### src/rtl/stack_lifo_param.sv
// -----------------------------------------------------------------------------
// stack_lifo_param
//
// Parametrised last-in-first-out stack with occupancy count, level flags,
// same-cycle push+pop (replace-top when non-empty, bypass when empty), a
// registered pop output with a one-cycle valid strobe, sticky overflow and
// underflow flags, and a synchronous clear.
//
// Parameters
//   WIDTH  data word width (>= 1)
//   DEPTH  number of entries (>= 4, any value)
//   CW     count width, derived as $clog2(DEPTH+1); leave at default
//
// Ports
//   clk                 rising-edge system clock
//   rst                 asynchronous active-low reset
//   clear               synchronous flush, wins over push/pop
//   push / pop          operation requests for this cycle
//   data_in             word to push (also the bypass/replace source)
//   data_out            last popped word (registered)
//   out_valid           1 in the cycle after an accepted pop/replace/bypass
//   count               number of stored entries, 0..DEPTH
//   empty / full        count == 0 / count == DEPTH
//   half_full           count >= DEPTH/2
//   three_quarter_full  count >= (3*DEPTH)/4
//   overflow            sticky: a push was rejected on a full stack
//   underflow           sticky: a pop was rejected on an empty stack
// -----------------------------------------------------------------------------
module stack_lifo_param #(
   parameter int WIDTH = 32,
   parameter int DEPTH = 16,
   parameter int CW    = $clog2(DEPTH + 1)
) (
   input  logic             clk,
   input  logic             rst,
   input  logic             clear,
   input  logic             push,
   input  logic             pop,
   input  logic [WIDTH-1:0] data_in,
   output logic [WIDTH-1:0] data_out,
   output logic             out_valid,
   output logic [CW-1:0]    count,
   output logic             empty,
   output logic             full,
   output logic             half_full,
   output logic             three_quarter_full,
   output logic             overflow,
   output logic             underflow
);

   localparam int AW = $clog2(DEPTH);

   localparam logic [CW-1:0] LVL_FULL = CW'(DEPTH);
   localparam logic [CW-1:0] LVL_HALF = CW'(DEPTH / 2);
   localparam logic [CW-1:0] LVL_TQ   = CW'((3 * DEPTH) / 4);

   logic [WIDTH-1:0] r_mem [DEPTH];
   logic [CW-1:0]    r_count;
   logic [WIDTH-1:0] r_data_out;
   logic             r_out_valid;
   logic             r_overflow;
   logic             r_underflow;

   logic             w_empty;
   logic             w_full;
   logic [AW-1:0]    w_wr_idx;
   logic [AW-1:0]    w_top_idx;
   logic             w_push_ok;
   logic             w_pop_ok;
   logic             w_replace;
   logic             w_bypass;
   logic             w_push_rej;
   logic             w_pop_rej;

   assign w_empty = (r_count == '0);
   assign w_full  = (r_count == LVL_FULL);

   // count < DEPTH whenever these are used, so truncation to AW is safe.
   assign w_wr_idx  = AW'(r_count);
   assign w_top_idx = AW'(r_count - CW'(1));

   // Operation decode. clear masks every operation for the cycle.
   always_comb begin
      // NOTE: every always_comb output gets a default first so no path leaves
      // it unassigned, which would infer a latch.
      w_push_ok  = 1'b0;
      w_pop_ok   = 1'b0;
      w_replace  = 1'b0;
      w_bypass   = 1'b0;
      w_push_rej = 1'b0;
      w_pop_rej  = 1'b0;
      if (!clear) begin
         unique case ({push, pop})
            2'b10: begin
               w_push_ok  = !w_full;
               w_push_rej = w_full;
            end
            2'b01: begin
               w_pop_ok  = !w_empty;
               w_pop_rej = w_empty;
            end
            2'b11: begin
               w_replace = !w_empty;
               w_bypass  = w_empty;
            end
            default: ;
         endcase
      end
   end

   // NOTE: storage has no reset; contents are only meaningful below count, so
   // clearing them would cost a reset tree for nothing.
   always_ff @(posedge clk) begin
      if (w_push_ok) begin
         r_mem[w_wr_idx] <= data_in;
      end else if (w_replace) begin
         r_mem[w_top_idx] <= data_in;
      end
   end

   always_ff @(posedge clk or negedge rst) begin
      if (!rst) begin
         r_count     <= '0;
         r_data_out  <= '0;
         r_out_valid <= 1'b0;
         r_overflow  <= 1'b0;
         r_underflow <= 1'b0;
      end else begin
         // NOTE: non-blocking assignments here, so the replace path reads the
         // pre-edge top word while the memory block overwrites it.
         r_out_valid <= 1'b0;
         if (clear) begin
            r_count     <= '0;
            r_overflow  <= 1'b0;
            r_underflow <= 1'b0;
         end else begin
            if (w_push_ok) begin
               r_count <= r_count + CW'(1);
            end
            if (w_pop_ok) begin
               r_count <= r_count - CW'(1);
            end
            if (w_pop_ok || w_replace) begin
               r_data_out  <= r_mem[w_top_idx];
               r_out_valid <= 1'b1;
            end
            if (w_bypass) begin
               r_data_out  <= data_in;
               r_out_valid <= 1'b1;
            end
            if (w_push_rej) begin
               r_overflow <= 1'b1;
            end
            if (w_pop_rej) begin
               r_underflow <= 1'b1;
            end
         end
      end
   end

   assign data_out           = r_data_out;
   assign out_valid          = r_out_valid;
   assign count              = r_count;
   assign empty              = w_empty;
   assign full               = w_full;
   assign half_full          = (r_count >= LVL_HALF);
   assign three_quarter_full = (r_count >= LVL_TQ);
   assign overflow           = r_overflow;
   assign underflow          = r_underflow;

endmodule

### config.mk
export PLATFORM = asap7
export DESIGN_NAME = stack_lifo_param
export DESIGN_NICKNAME = d
export VERILOG_FILES = /design/src/rtl/stack_lifo_param.sv
export SDC_FILE = /design/constraint.sdc
export NUM_CORES = 1
export LEC_CHECK = 0
export BUFFER_PORTS_ARGS = -buffer_cell BUFx3_ASAP7_75t_R
export CORE_MARGIN = 1
export CORE_UTILIZATION = 62
export CORNER = BC
export DETAILED_ROUTE_END_ITERATION = 12
export HOLD_SLACK_MARGIN = 3.0
export MAX_ROUTING_LAYER = M5
export PLACE_DENSITY = 0.9
export SYNTH_ARGS = -nofsm -noshare
export SYNTH_HDL_FRONTEND = slang
export SYNTH_SLANG_ARGS = --single-unit
### constraint.sdc
# times in ps, capacitances in fF
create_clock -name clk -period 330 [get_ports clk]
set_input_delay 16.5 -clock clk [delete_from_list [all_inputs] [get_ports clk]]
set_output_delay 16.5 -clock clk [all_outputs]
set_load 10 [all_outputs]
==> results of run 1 <==
## kinds of logic (layout without fill, tap and decap cells)
family	Yosys count	in the layout	synth area share, %
DFF	552	552	45.6
AOI/OAI and AO/OA	929	929	27.4
and+or+nand+nor	791	791	19.6
other	1	40	0.0121
buffers and inverters	332	414	6.99
xor gates and xnor gates	8	8	0.356
## through the flow
step | hold slack [ps] | cells | worst slack [ps] | power (mW)
floorplan | -0.403 | 2652 | 61.0 | 6.83
global placement | 33.9 | 2717 | 42.5 | 7.27
detailed placement | 34.2 | 2717 | 38.7 | 7.32
CTS | 3.17 | 2912 | 30.0 | 9.19
global route | 3.55 | 2912 | 16.3 | 9.41
finish | 2.89 | 2912 | 19.4 | 9.23
## cell usage in the layout (no fill, tap or decap), types with 3 or more instances in the layout
master and count:
DFFHQNx1 512, AO21x1 447, NOR2x1 297, NAND2x1 225, OAI21x1 159, BUFx2 145, OA21x2 130, BUFx3 129
AND2x2 115, OR3x1 57, INVx1 46, AND3x1 43, AO32x1 41, DFFASRHQNx1 40, TIEHIx1 40, BUFx6f 40
OA222x2 35, OA33x2 31, AND4x1 31, OA22x2 28, AO222x2 27, BUFx16f 26, AO21x2 17, XNOR2x2 8
BUFx12 7, INVx3 6, AND3x2 5, NAND2x2 4, OR2x2 4, NAND3x2 3, INVx2 3, BUFx8 3
INVx4 3
## report_power, final
group          internal, mW  switching [mW]
Sequential             3.65           0.487
Combinational          1.59            1.63
Clock                 0.958           0.918
## sequential cells by signal (all words and copies together) (netlist names)
signal and cells:
r_mem 512, data_out 32, count 5, out_valid 1
overflow 1, underflow 1
## path summary, 6_finish.rpt
check,depth (start not counted),endpoint,slack [ps],startpoint
max,8,data_out[14],19,count[1]
min,4,data_out[16],3,rst
max reg2reg,8,data_out[14],19,count[1]
min reg2reg,1,r_mem[8][28],34,r_mem[8][28]
max in group asynchronous,4,data_out[31],284,rst
min in group clk,5,r_mem[4][17],7,data_in[17]
## routing by layer
metal	track usage, %	up-vias
M7	-	-
M4	2.83	216
M3	30.9	2275
M2	33.7	13800
M1	-	9200
M5	2.11	0
M6	-	0
## cell type report
cell class	instances	area, um2
inverter	50	2.26
sequential	552	164
clock inverter	12	1.60
multi-input combinational	1728	171
tie	40	1.75
timing repair buffer	312	27.5
fill	2569	194
clock buffer	40	10.9
tap	178	5.19
## critical path, cell delays in order, from the launching register on
cell and delay [ps]:
DFFASRHQNx1 53, BUFx3 27, BUFx6f 35, AND2x2 39, AO21x1 16, AO222x2 30, OA33x2 26, AO21x1 19
OAI21x1 6
## what timing repair did
item                                   CTS  global route
setup buffers                            0             0
endpoints found under the hold margin  591             0
hold buffers                           143             0
==> metrics.txt, run 1 <==
Worst IR Drop VDD 9490 uV; detailed-route wire length about 8300 um; CTS HTree Levels 1; # DRC 0; Synth warnings 1; die height approximately 26 um; FF+latch count, synth 552; most common cell in the synthesized netlist DFFHQNx1; M4 WL post-DR 1300 um; routability cong. 0.633; n_diodes 0; share of the synthesized area in the top cell type 41.4%; CTS tree done; Synth Cell Area 361 um2; Initial DRT Pass Iterations 6; sequential fraction of the synthesis area 45.6%; starting density of the core 62.3%; pin count of the biggest net entering global routing 101; top layer in use M5; wire length per cell 2.85 um; Yosys cell types 42; Worst-path clk slew 15 ps; syn avg cell area 0.138 um2; Final Net Count 2749; top cells by area, synth DFFHQNx1 (41%), AO21x1 (11%), NOR2x1 (7.2%), NAND2x1 (5.5%), OAI21x1 (5.1%); CP max FO 100; path type of the worst min-delay path input port to asynchronous set/reset pin; TritonCTS Buffers 28; vias in the first global route 23000; Max Slew Vio Count 0; Vias between 20000 and 30000; Design Area, Final between 300 and 400 um2; Final ANT Viol Nets 0; M3 WL 4190 um; Pwr Density approximately 24000 nW/um2; Setup crit start kind flop; # Max-Cap Violations 0; Fmax achieved roughly 3200 MHz; num ports 81; critical path data arrival time between 300 and 400 ps; PortBufs 80; final setup TNS 0 ps; asr flop ratio synth 7.25%; status completed; Die ar. 682 um2; Post-DP Area 362 um2; worst-margin pin slew 175 ps; clock root cell BUFx8; Most used DFF post-synth DFFHQNx1; core area 579 um2; Die X 26.1 um; Crit path required time 388 ps; synth cell count leaders DFFHQNx1 (512), AO21x1 (447), NOR2x1 (297); Initial DRC Count between 700 and 800; M2 Wirelength 2620 um; Fin. Hold Viols 0; RSZ-0062 raised after global routing no; post-synth top area cell DFFHQNx1; clk sink count 552; P_leak 252 nW; Final Cycle Share 94.1%; first-pass GRT wire length 12500 um; area delta synth->final 6.68%; total grt overflow 0; share of cells above drive strength 1 28.7%; crit path capture type flop; Clock Latency Late Sink 77 ps; Rows 89; Final HPWL DP about 5000 um; Slew headroom ~45%; vias per cell 8.75; final core utilization 66.5%; Period minus WS final 311 ps; GRT Util Overall 18.7%; PostCTS Resize Cnt 0; Final Setup Violations 0; worst setup path class flop to flop; Syn Inst Count ~2600; final clock skew 8.87 ps; clk buf depth 3
(Power assumes the default switching activity.)
==> inputs of run 2 (changes only) <==
CORE_ASPECT_RATIO = 0.5   (was default)
==> metrics.txt, run 2 (same netlist as run 1, synthesis figures left out) <==
status completed; Max Slew Vio Count 0; Setup WS post-layout ~21 ps; Slew headroom 43.8%; n_diodes 0; max FFs per register 512; critical path, cell by cell AND2x4, AND5x2, AO22x2, AND2x2, BUFx3, NOR2x1, AO21x1, BUFx2; most frequent cells in the layout DFFHQNx1 (512), AO21x1 (447), NOR2x1 (297); Die X 36.1 um; share of cells above drive strength 1 ~28%; worst slack, placed 37.0 ps; CTS tree done; total grt overflow 0; GRT Util Overall 18.2%; final clock skew 11.7 ps; Worst-path clk slew 19 ps; Crit path required time 402 ps; Setup crit start kind flop; RSZ-0062 raised after global routing no; starting density of the core 63.2%; largest register by flop count r_mem; Die ar. around 690 um2; P_leak 249 nW; Clock Latency Late Sink 79 ps; final setup TNS 0 ps; overall power 8.99 mW; Rows between 60 and 70; Final Cycle Share between 90 and 100%; TritonCTS Buffers 25; Final ANT Viol Nets 0; Period minus WS final 309 ps; core area 570 um2; die height 19.1 um; family with the most delay on the worst path simple AND/OR/NAND/NOR gates; Final Setup Violations 0; M2 Wirelength 2630 um; PortBufs 80; clock root cell BUFx8; worst setup path class flop to flop; first-pass GRT wire length roughly 12000 um; # Max-Cap Violations 0; crit path buf inv count 2; wire length per cell 2.86 um; Final HPWL DP 4890 um; # DRC 0; routability cong. 0.644; num ports a little over 80; path type of the worst min-delay path input port to asynchronous set/reset pin; clk buf depth 3; Worst IR Drop VDD 10300 uV; M4 WL post-DR 1340 um; Largest stage delay, worst path 73 ps; CTS HTree Levels 1; crit path capture type flop; pin count of the biggest net entering global routing 69; worst-margin pin slew around 180 ps; M3 WL 4020 um; CP max stage cell DFFASRHQNx1; Fmax achieved 3240 MHz; Fin. Hold Viols 0; Pwr Density 23600 nW/um2; Design Area, Final 380 um2; vias in the first global route 22400; critical path data arrival time ~380 ps; Vias ~25000; Post-DP Area about 360 um2; Initial DRC Count 821; vias per cell 8.77; Initial DRT Pass Iterations 7; clk sink count ~550; CP max FO 25; Final Net Count 2732; detailed-route wire length 8210 um; Post-CTS Setup Inserts 0; area delta synth->final 5.50%; leading cell type in the layout, fill and taps excluded DFFHQNx1
## run 2: cell count changes in the layout (fill, tap and decap cells not counted), moves of 2 or more
cell / previous run / this run
BUFx12: 7 / 2
BUFx16f: 26 / 22
BUFx2: 145 / 148
BUFx3: 129 / 119
BUFx6f: 40 / 38
INVx4: 3 / 0
## run 2: repair_timing
action | CTS | global route
hold endpoints to repair | 591 | 0
resized for setup | 0 | 0
hold buffers | 141 | 0
## run 2: layout make-up
cell class	instances	area, um2
timing repair buffer	298	26.2
clock inverter	8	0.919
fill	2597	190
clock buffer	37	9.23
tap	156	4.55
inverter	50	2.26
multi-input combinational	1728	171
sequential	552	164
tie	40	1.75
## run 2: metrics by stage
stage	hold WS (ps)	std cells	util, %
global route	5.88	2869	66.7
global placement	33.9	2683	63.1
CTS	5.48	2869	66.7
finish	6.38	2869	66.7
floorplan	-0.403	2652	-
detailed placement	34.1	2683	63.1
## run 2: layer usage
layer,part of all wire (%),track usage [%]
M2,32,33.7
M3,49,29.2
M4,16,2.60
M5,2.7,2.26
M6,0,-
M7,0,-
## run 2: worst paths after layout
check,from,to,slack [ps],cells after the start
worst max register to register,count[1],r_mem[7][3],21,8
max in group asynchronous,rst,data_out[5],277,4
worst max-delay path,count[1],r_mem[7][3],21,8
worst min-delay path,rst,data_out[28],6,4
worst min register to register,r_mem[8][29],r_mem[8][29],34,1
min in group clk,data_in[3],r_mem[4][3],9,5
## run 2: power by group
part           leakage, nW  switching (mW)  internal [mW]
clock                 9.60           0.870          0.795
sequential            72.2           0.490           3.65
combinational          167            1.61           1.58
## run 2: worst register-to-register path, stage delays in order, from the launching register on
cell         delay, ps
DFFASRHQNx1         73
AND2x4              40
AND5x2              37
AO22x2              28
AND2x2              48
BUFx3               35
NOR2x1              16
AO21x1              17
BUFx2               13
==> inputs of run 3 (changes only) <==
ABC_AREA = 1   (was default)
CAP_MARGIN = 20   (was default)
CORE_UTILIZATION = 63   (was 62)
==> metrics.txt, run 3 <==
M4 WL post-DR 1830 um; area delta synth->final 5.85%; Final Setup Violations 18; Die X 42.2 um; num ports roughly 80; Initial DRT Pass Iterations 5; # DRC 0; Yosys cell types 28; Synth Cell Area roughly 500 um2; FF+latch count, synth 552; # Max-Cap Violations 0; Pwr Density between 10000 and 15000 nW/um2; final core utilization 67.3%; Final Cycle Share 103%; first-pass GRT wire length 17800 um; Fin. Hold Viols 0; Final HPWL DP 7000 um; most frequent cells in the layout NAND2x1 (702), OAI21x1 (686), INVx1 (562); final clock skew 10.9 ps; CTS HTree Levels 1; r2r setup slk -8 ps; Initial DRC Count between 500 and 600; clock root cell BUFx8; detailed-route wire length between 10000 and 15000 um; vias per cell 8.28; clk sink count ~550; placed insts 4119; asr flop ratio synth 7.25%; wire length per cell 2.72 um; die height roughly 22 um; top cells by area, synth DFFHQNx1 (29%), NAND3x1 (16%), OAI21x1 (16%), NAND2x1 (12%), INVx1 (4.9%); M3 WL 5930 um; Rows 74; critical path data arrival time 411 ps; Post-Layout Cell Count approximately 4300; critical path endpoint r_mem[11][8]; worst-margin pin slew 230 ps; most common cell in the synthesized netlist NAND2x1; core area 803 um2; n_diodes 0; TritonCTS Buffers 26; Setup WS post-layout -8.26 ps; Worst Setup SP count[1]; Most used DFF post-synth DFFHQNx1; register area 164 um2; share of cells above drive strength 1 13.8%; Worst-path clk slew 20 ps; overall power between 6 and 7 mW; Setup crit start kind flop; R2R depth 7; Hold WS 7.37 ps; vias in the first global route 32500; sequential fraction of the synthesis area 32.2%; Worst IR Drop VDD 6960 uV; syn avg cell area 0.126 um2; routability cong. around 0.63; Final Net Count 4099; crit path capture type flop; top layer in use M5; path type of the worst min-delay path input port to asynchronous set/reset pin; Die ar. 934 um2; PortBufs 80; max FFs per register between 500 and 600; GRT Util Overall roughly a fifth; leading cell type in the layout, fill and taps excluded NAND2x1; Fmax achieved 2960 MHz; worst setup path class flop to flop; RR Startpoint count[1]; M2 Wirelength 3590 um; starting density of the core between 60% and 70%; Post-DP Area a little over 500 um2; share of the synthesized area in the top cell type a little under 30%; clk buf depth 3; Crit path required time 403 ps; Clock Latency Late Sink ~80 ps; Max Slew Vio Count 0; Syn Inst Count a little over 4000; Slew headroom 28.0%; status finished with violations; synth cell count leaders NAND2x1 (704), OAI21x1 (686), INVx1 (570); fillers 3480; Synth warnings 1; Design Area, Final 540 um2; failing checks negative setup slack; Period minus WS final ~340 ps; RR Endpoint r_mem[11][8]; largest register by flop count r_mem; pin count of the biggest net entering global routing 81; CP max FO 80; post-synth top area cell DFFHQNx1; RSZ-0062 raised after global routing no; total grt overflow 0; Final ANT Viol Nets 0; CTS tree done; Multi-input gate area 291 um2; P_leak 359 nW; Vias 35300
## run 3: cell types whose count changed in the layout (fill, tap and decap cells not counted), sizes merged, moves of 80 or more
cell	previous run	this run
OAI21	159	686
INV	57	581
NAND3	3	519
NAND2	229	705
AO21	464	23
AND2	117	3
AOI21	2	82
## run 3: worst min path at each step
| stage | cells past startpoint | to | slack, ps | start |
|---|---|---|---|---|
| after floorplan | 0 | count[0] | -0.4 | rst |
| after global placement | 1 | data_out[13] | 31 | rst |
| after detailed placement | 1 | data_out[7] | 30 | rst |
| after CTS | 7 | overflow | 6 | push |
| after global routing | 6 | data_out[11] | 6 | rst |
| final | 6 | data_out[10] | 7 | rst |
## run 3: cells by family (layout without fill, tap and decap cells)
kind of cell	count (synthesis)	count (layout)	share of synthesized area, %
compound gates	1031	1031	23.7
xor+xnor	6	6	0.189
buf+inv	965	974	10.9
flops	552	552	32.2
other cells	1	40	0.00858
simple gates	1479	1479	32.9
## run 3: worst max-delay path: stages (launching register included)
cell and delay (ps):
DFFASRHQNx1 55, NAND3x1 32, XOR2x2 34, AOI21x1 29
NOR2x2 31, BUFx24 36, NAND3x1 47, NAND2x1 9
## run 3: layout make-up
type	count	share of cell area [%]
Clock buffer	38	2.27
Sequential cell	552	30.5
Inverter	571	4.66
Timing Repair Buffer	355	7.21
Clock inverter	10	0.149
Multi-Input combinational cell	2516	53.9
Tie cell	40	0.324
Tap cell	186	1.00
## run 3: per-stage QoR
stage	TNS (ps)	setup slack, ps
floorplan	0	32.2
global placement	0	17.0
detailed placement	0	12.1
CTS	0	3.03
global route	0	2.11
finish	-83.5	-8.26
## run 3: timing repair
action	in CTS	in global routing
resized for setup	0	1
hold buffers	81	1
endpoints found under the setup margin	0	162
hold endpoints to repair	591	9
setup buffers	0	19
## run 3: layer usage
layer | vias to the layer above | GRT usage [%]
M7 | - | -
M6 | 0 | -
M5 | 0 | 1.91
M4 | 257 | 2.81
M3 | 2869 | 32.5
M2 | 19400 | 34.2
M1 | 12800 | -
## run 3: power breakdown
group	leakage, nW	internal, mW	switching (mW)	total, mW
Clock	13.0	1.09	0.935	2.03
Combinational	258	0.562	1.17	1.73
Sequential	88.1	2.95	0.144	3.09
Total	359	4.60	2.24	6.85
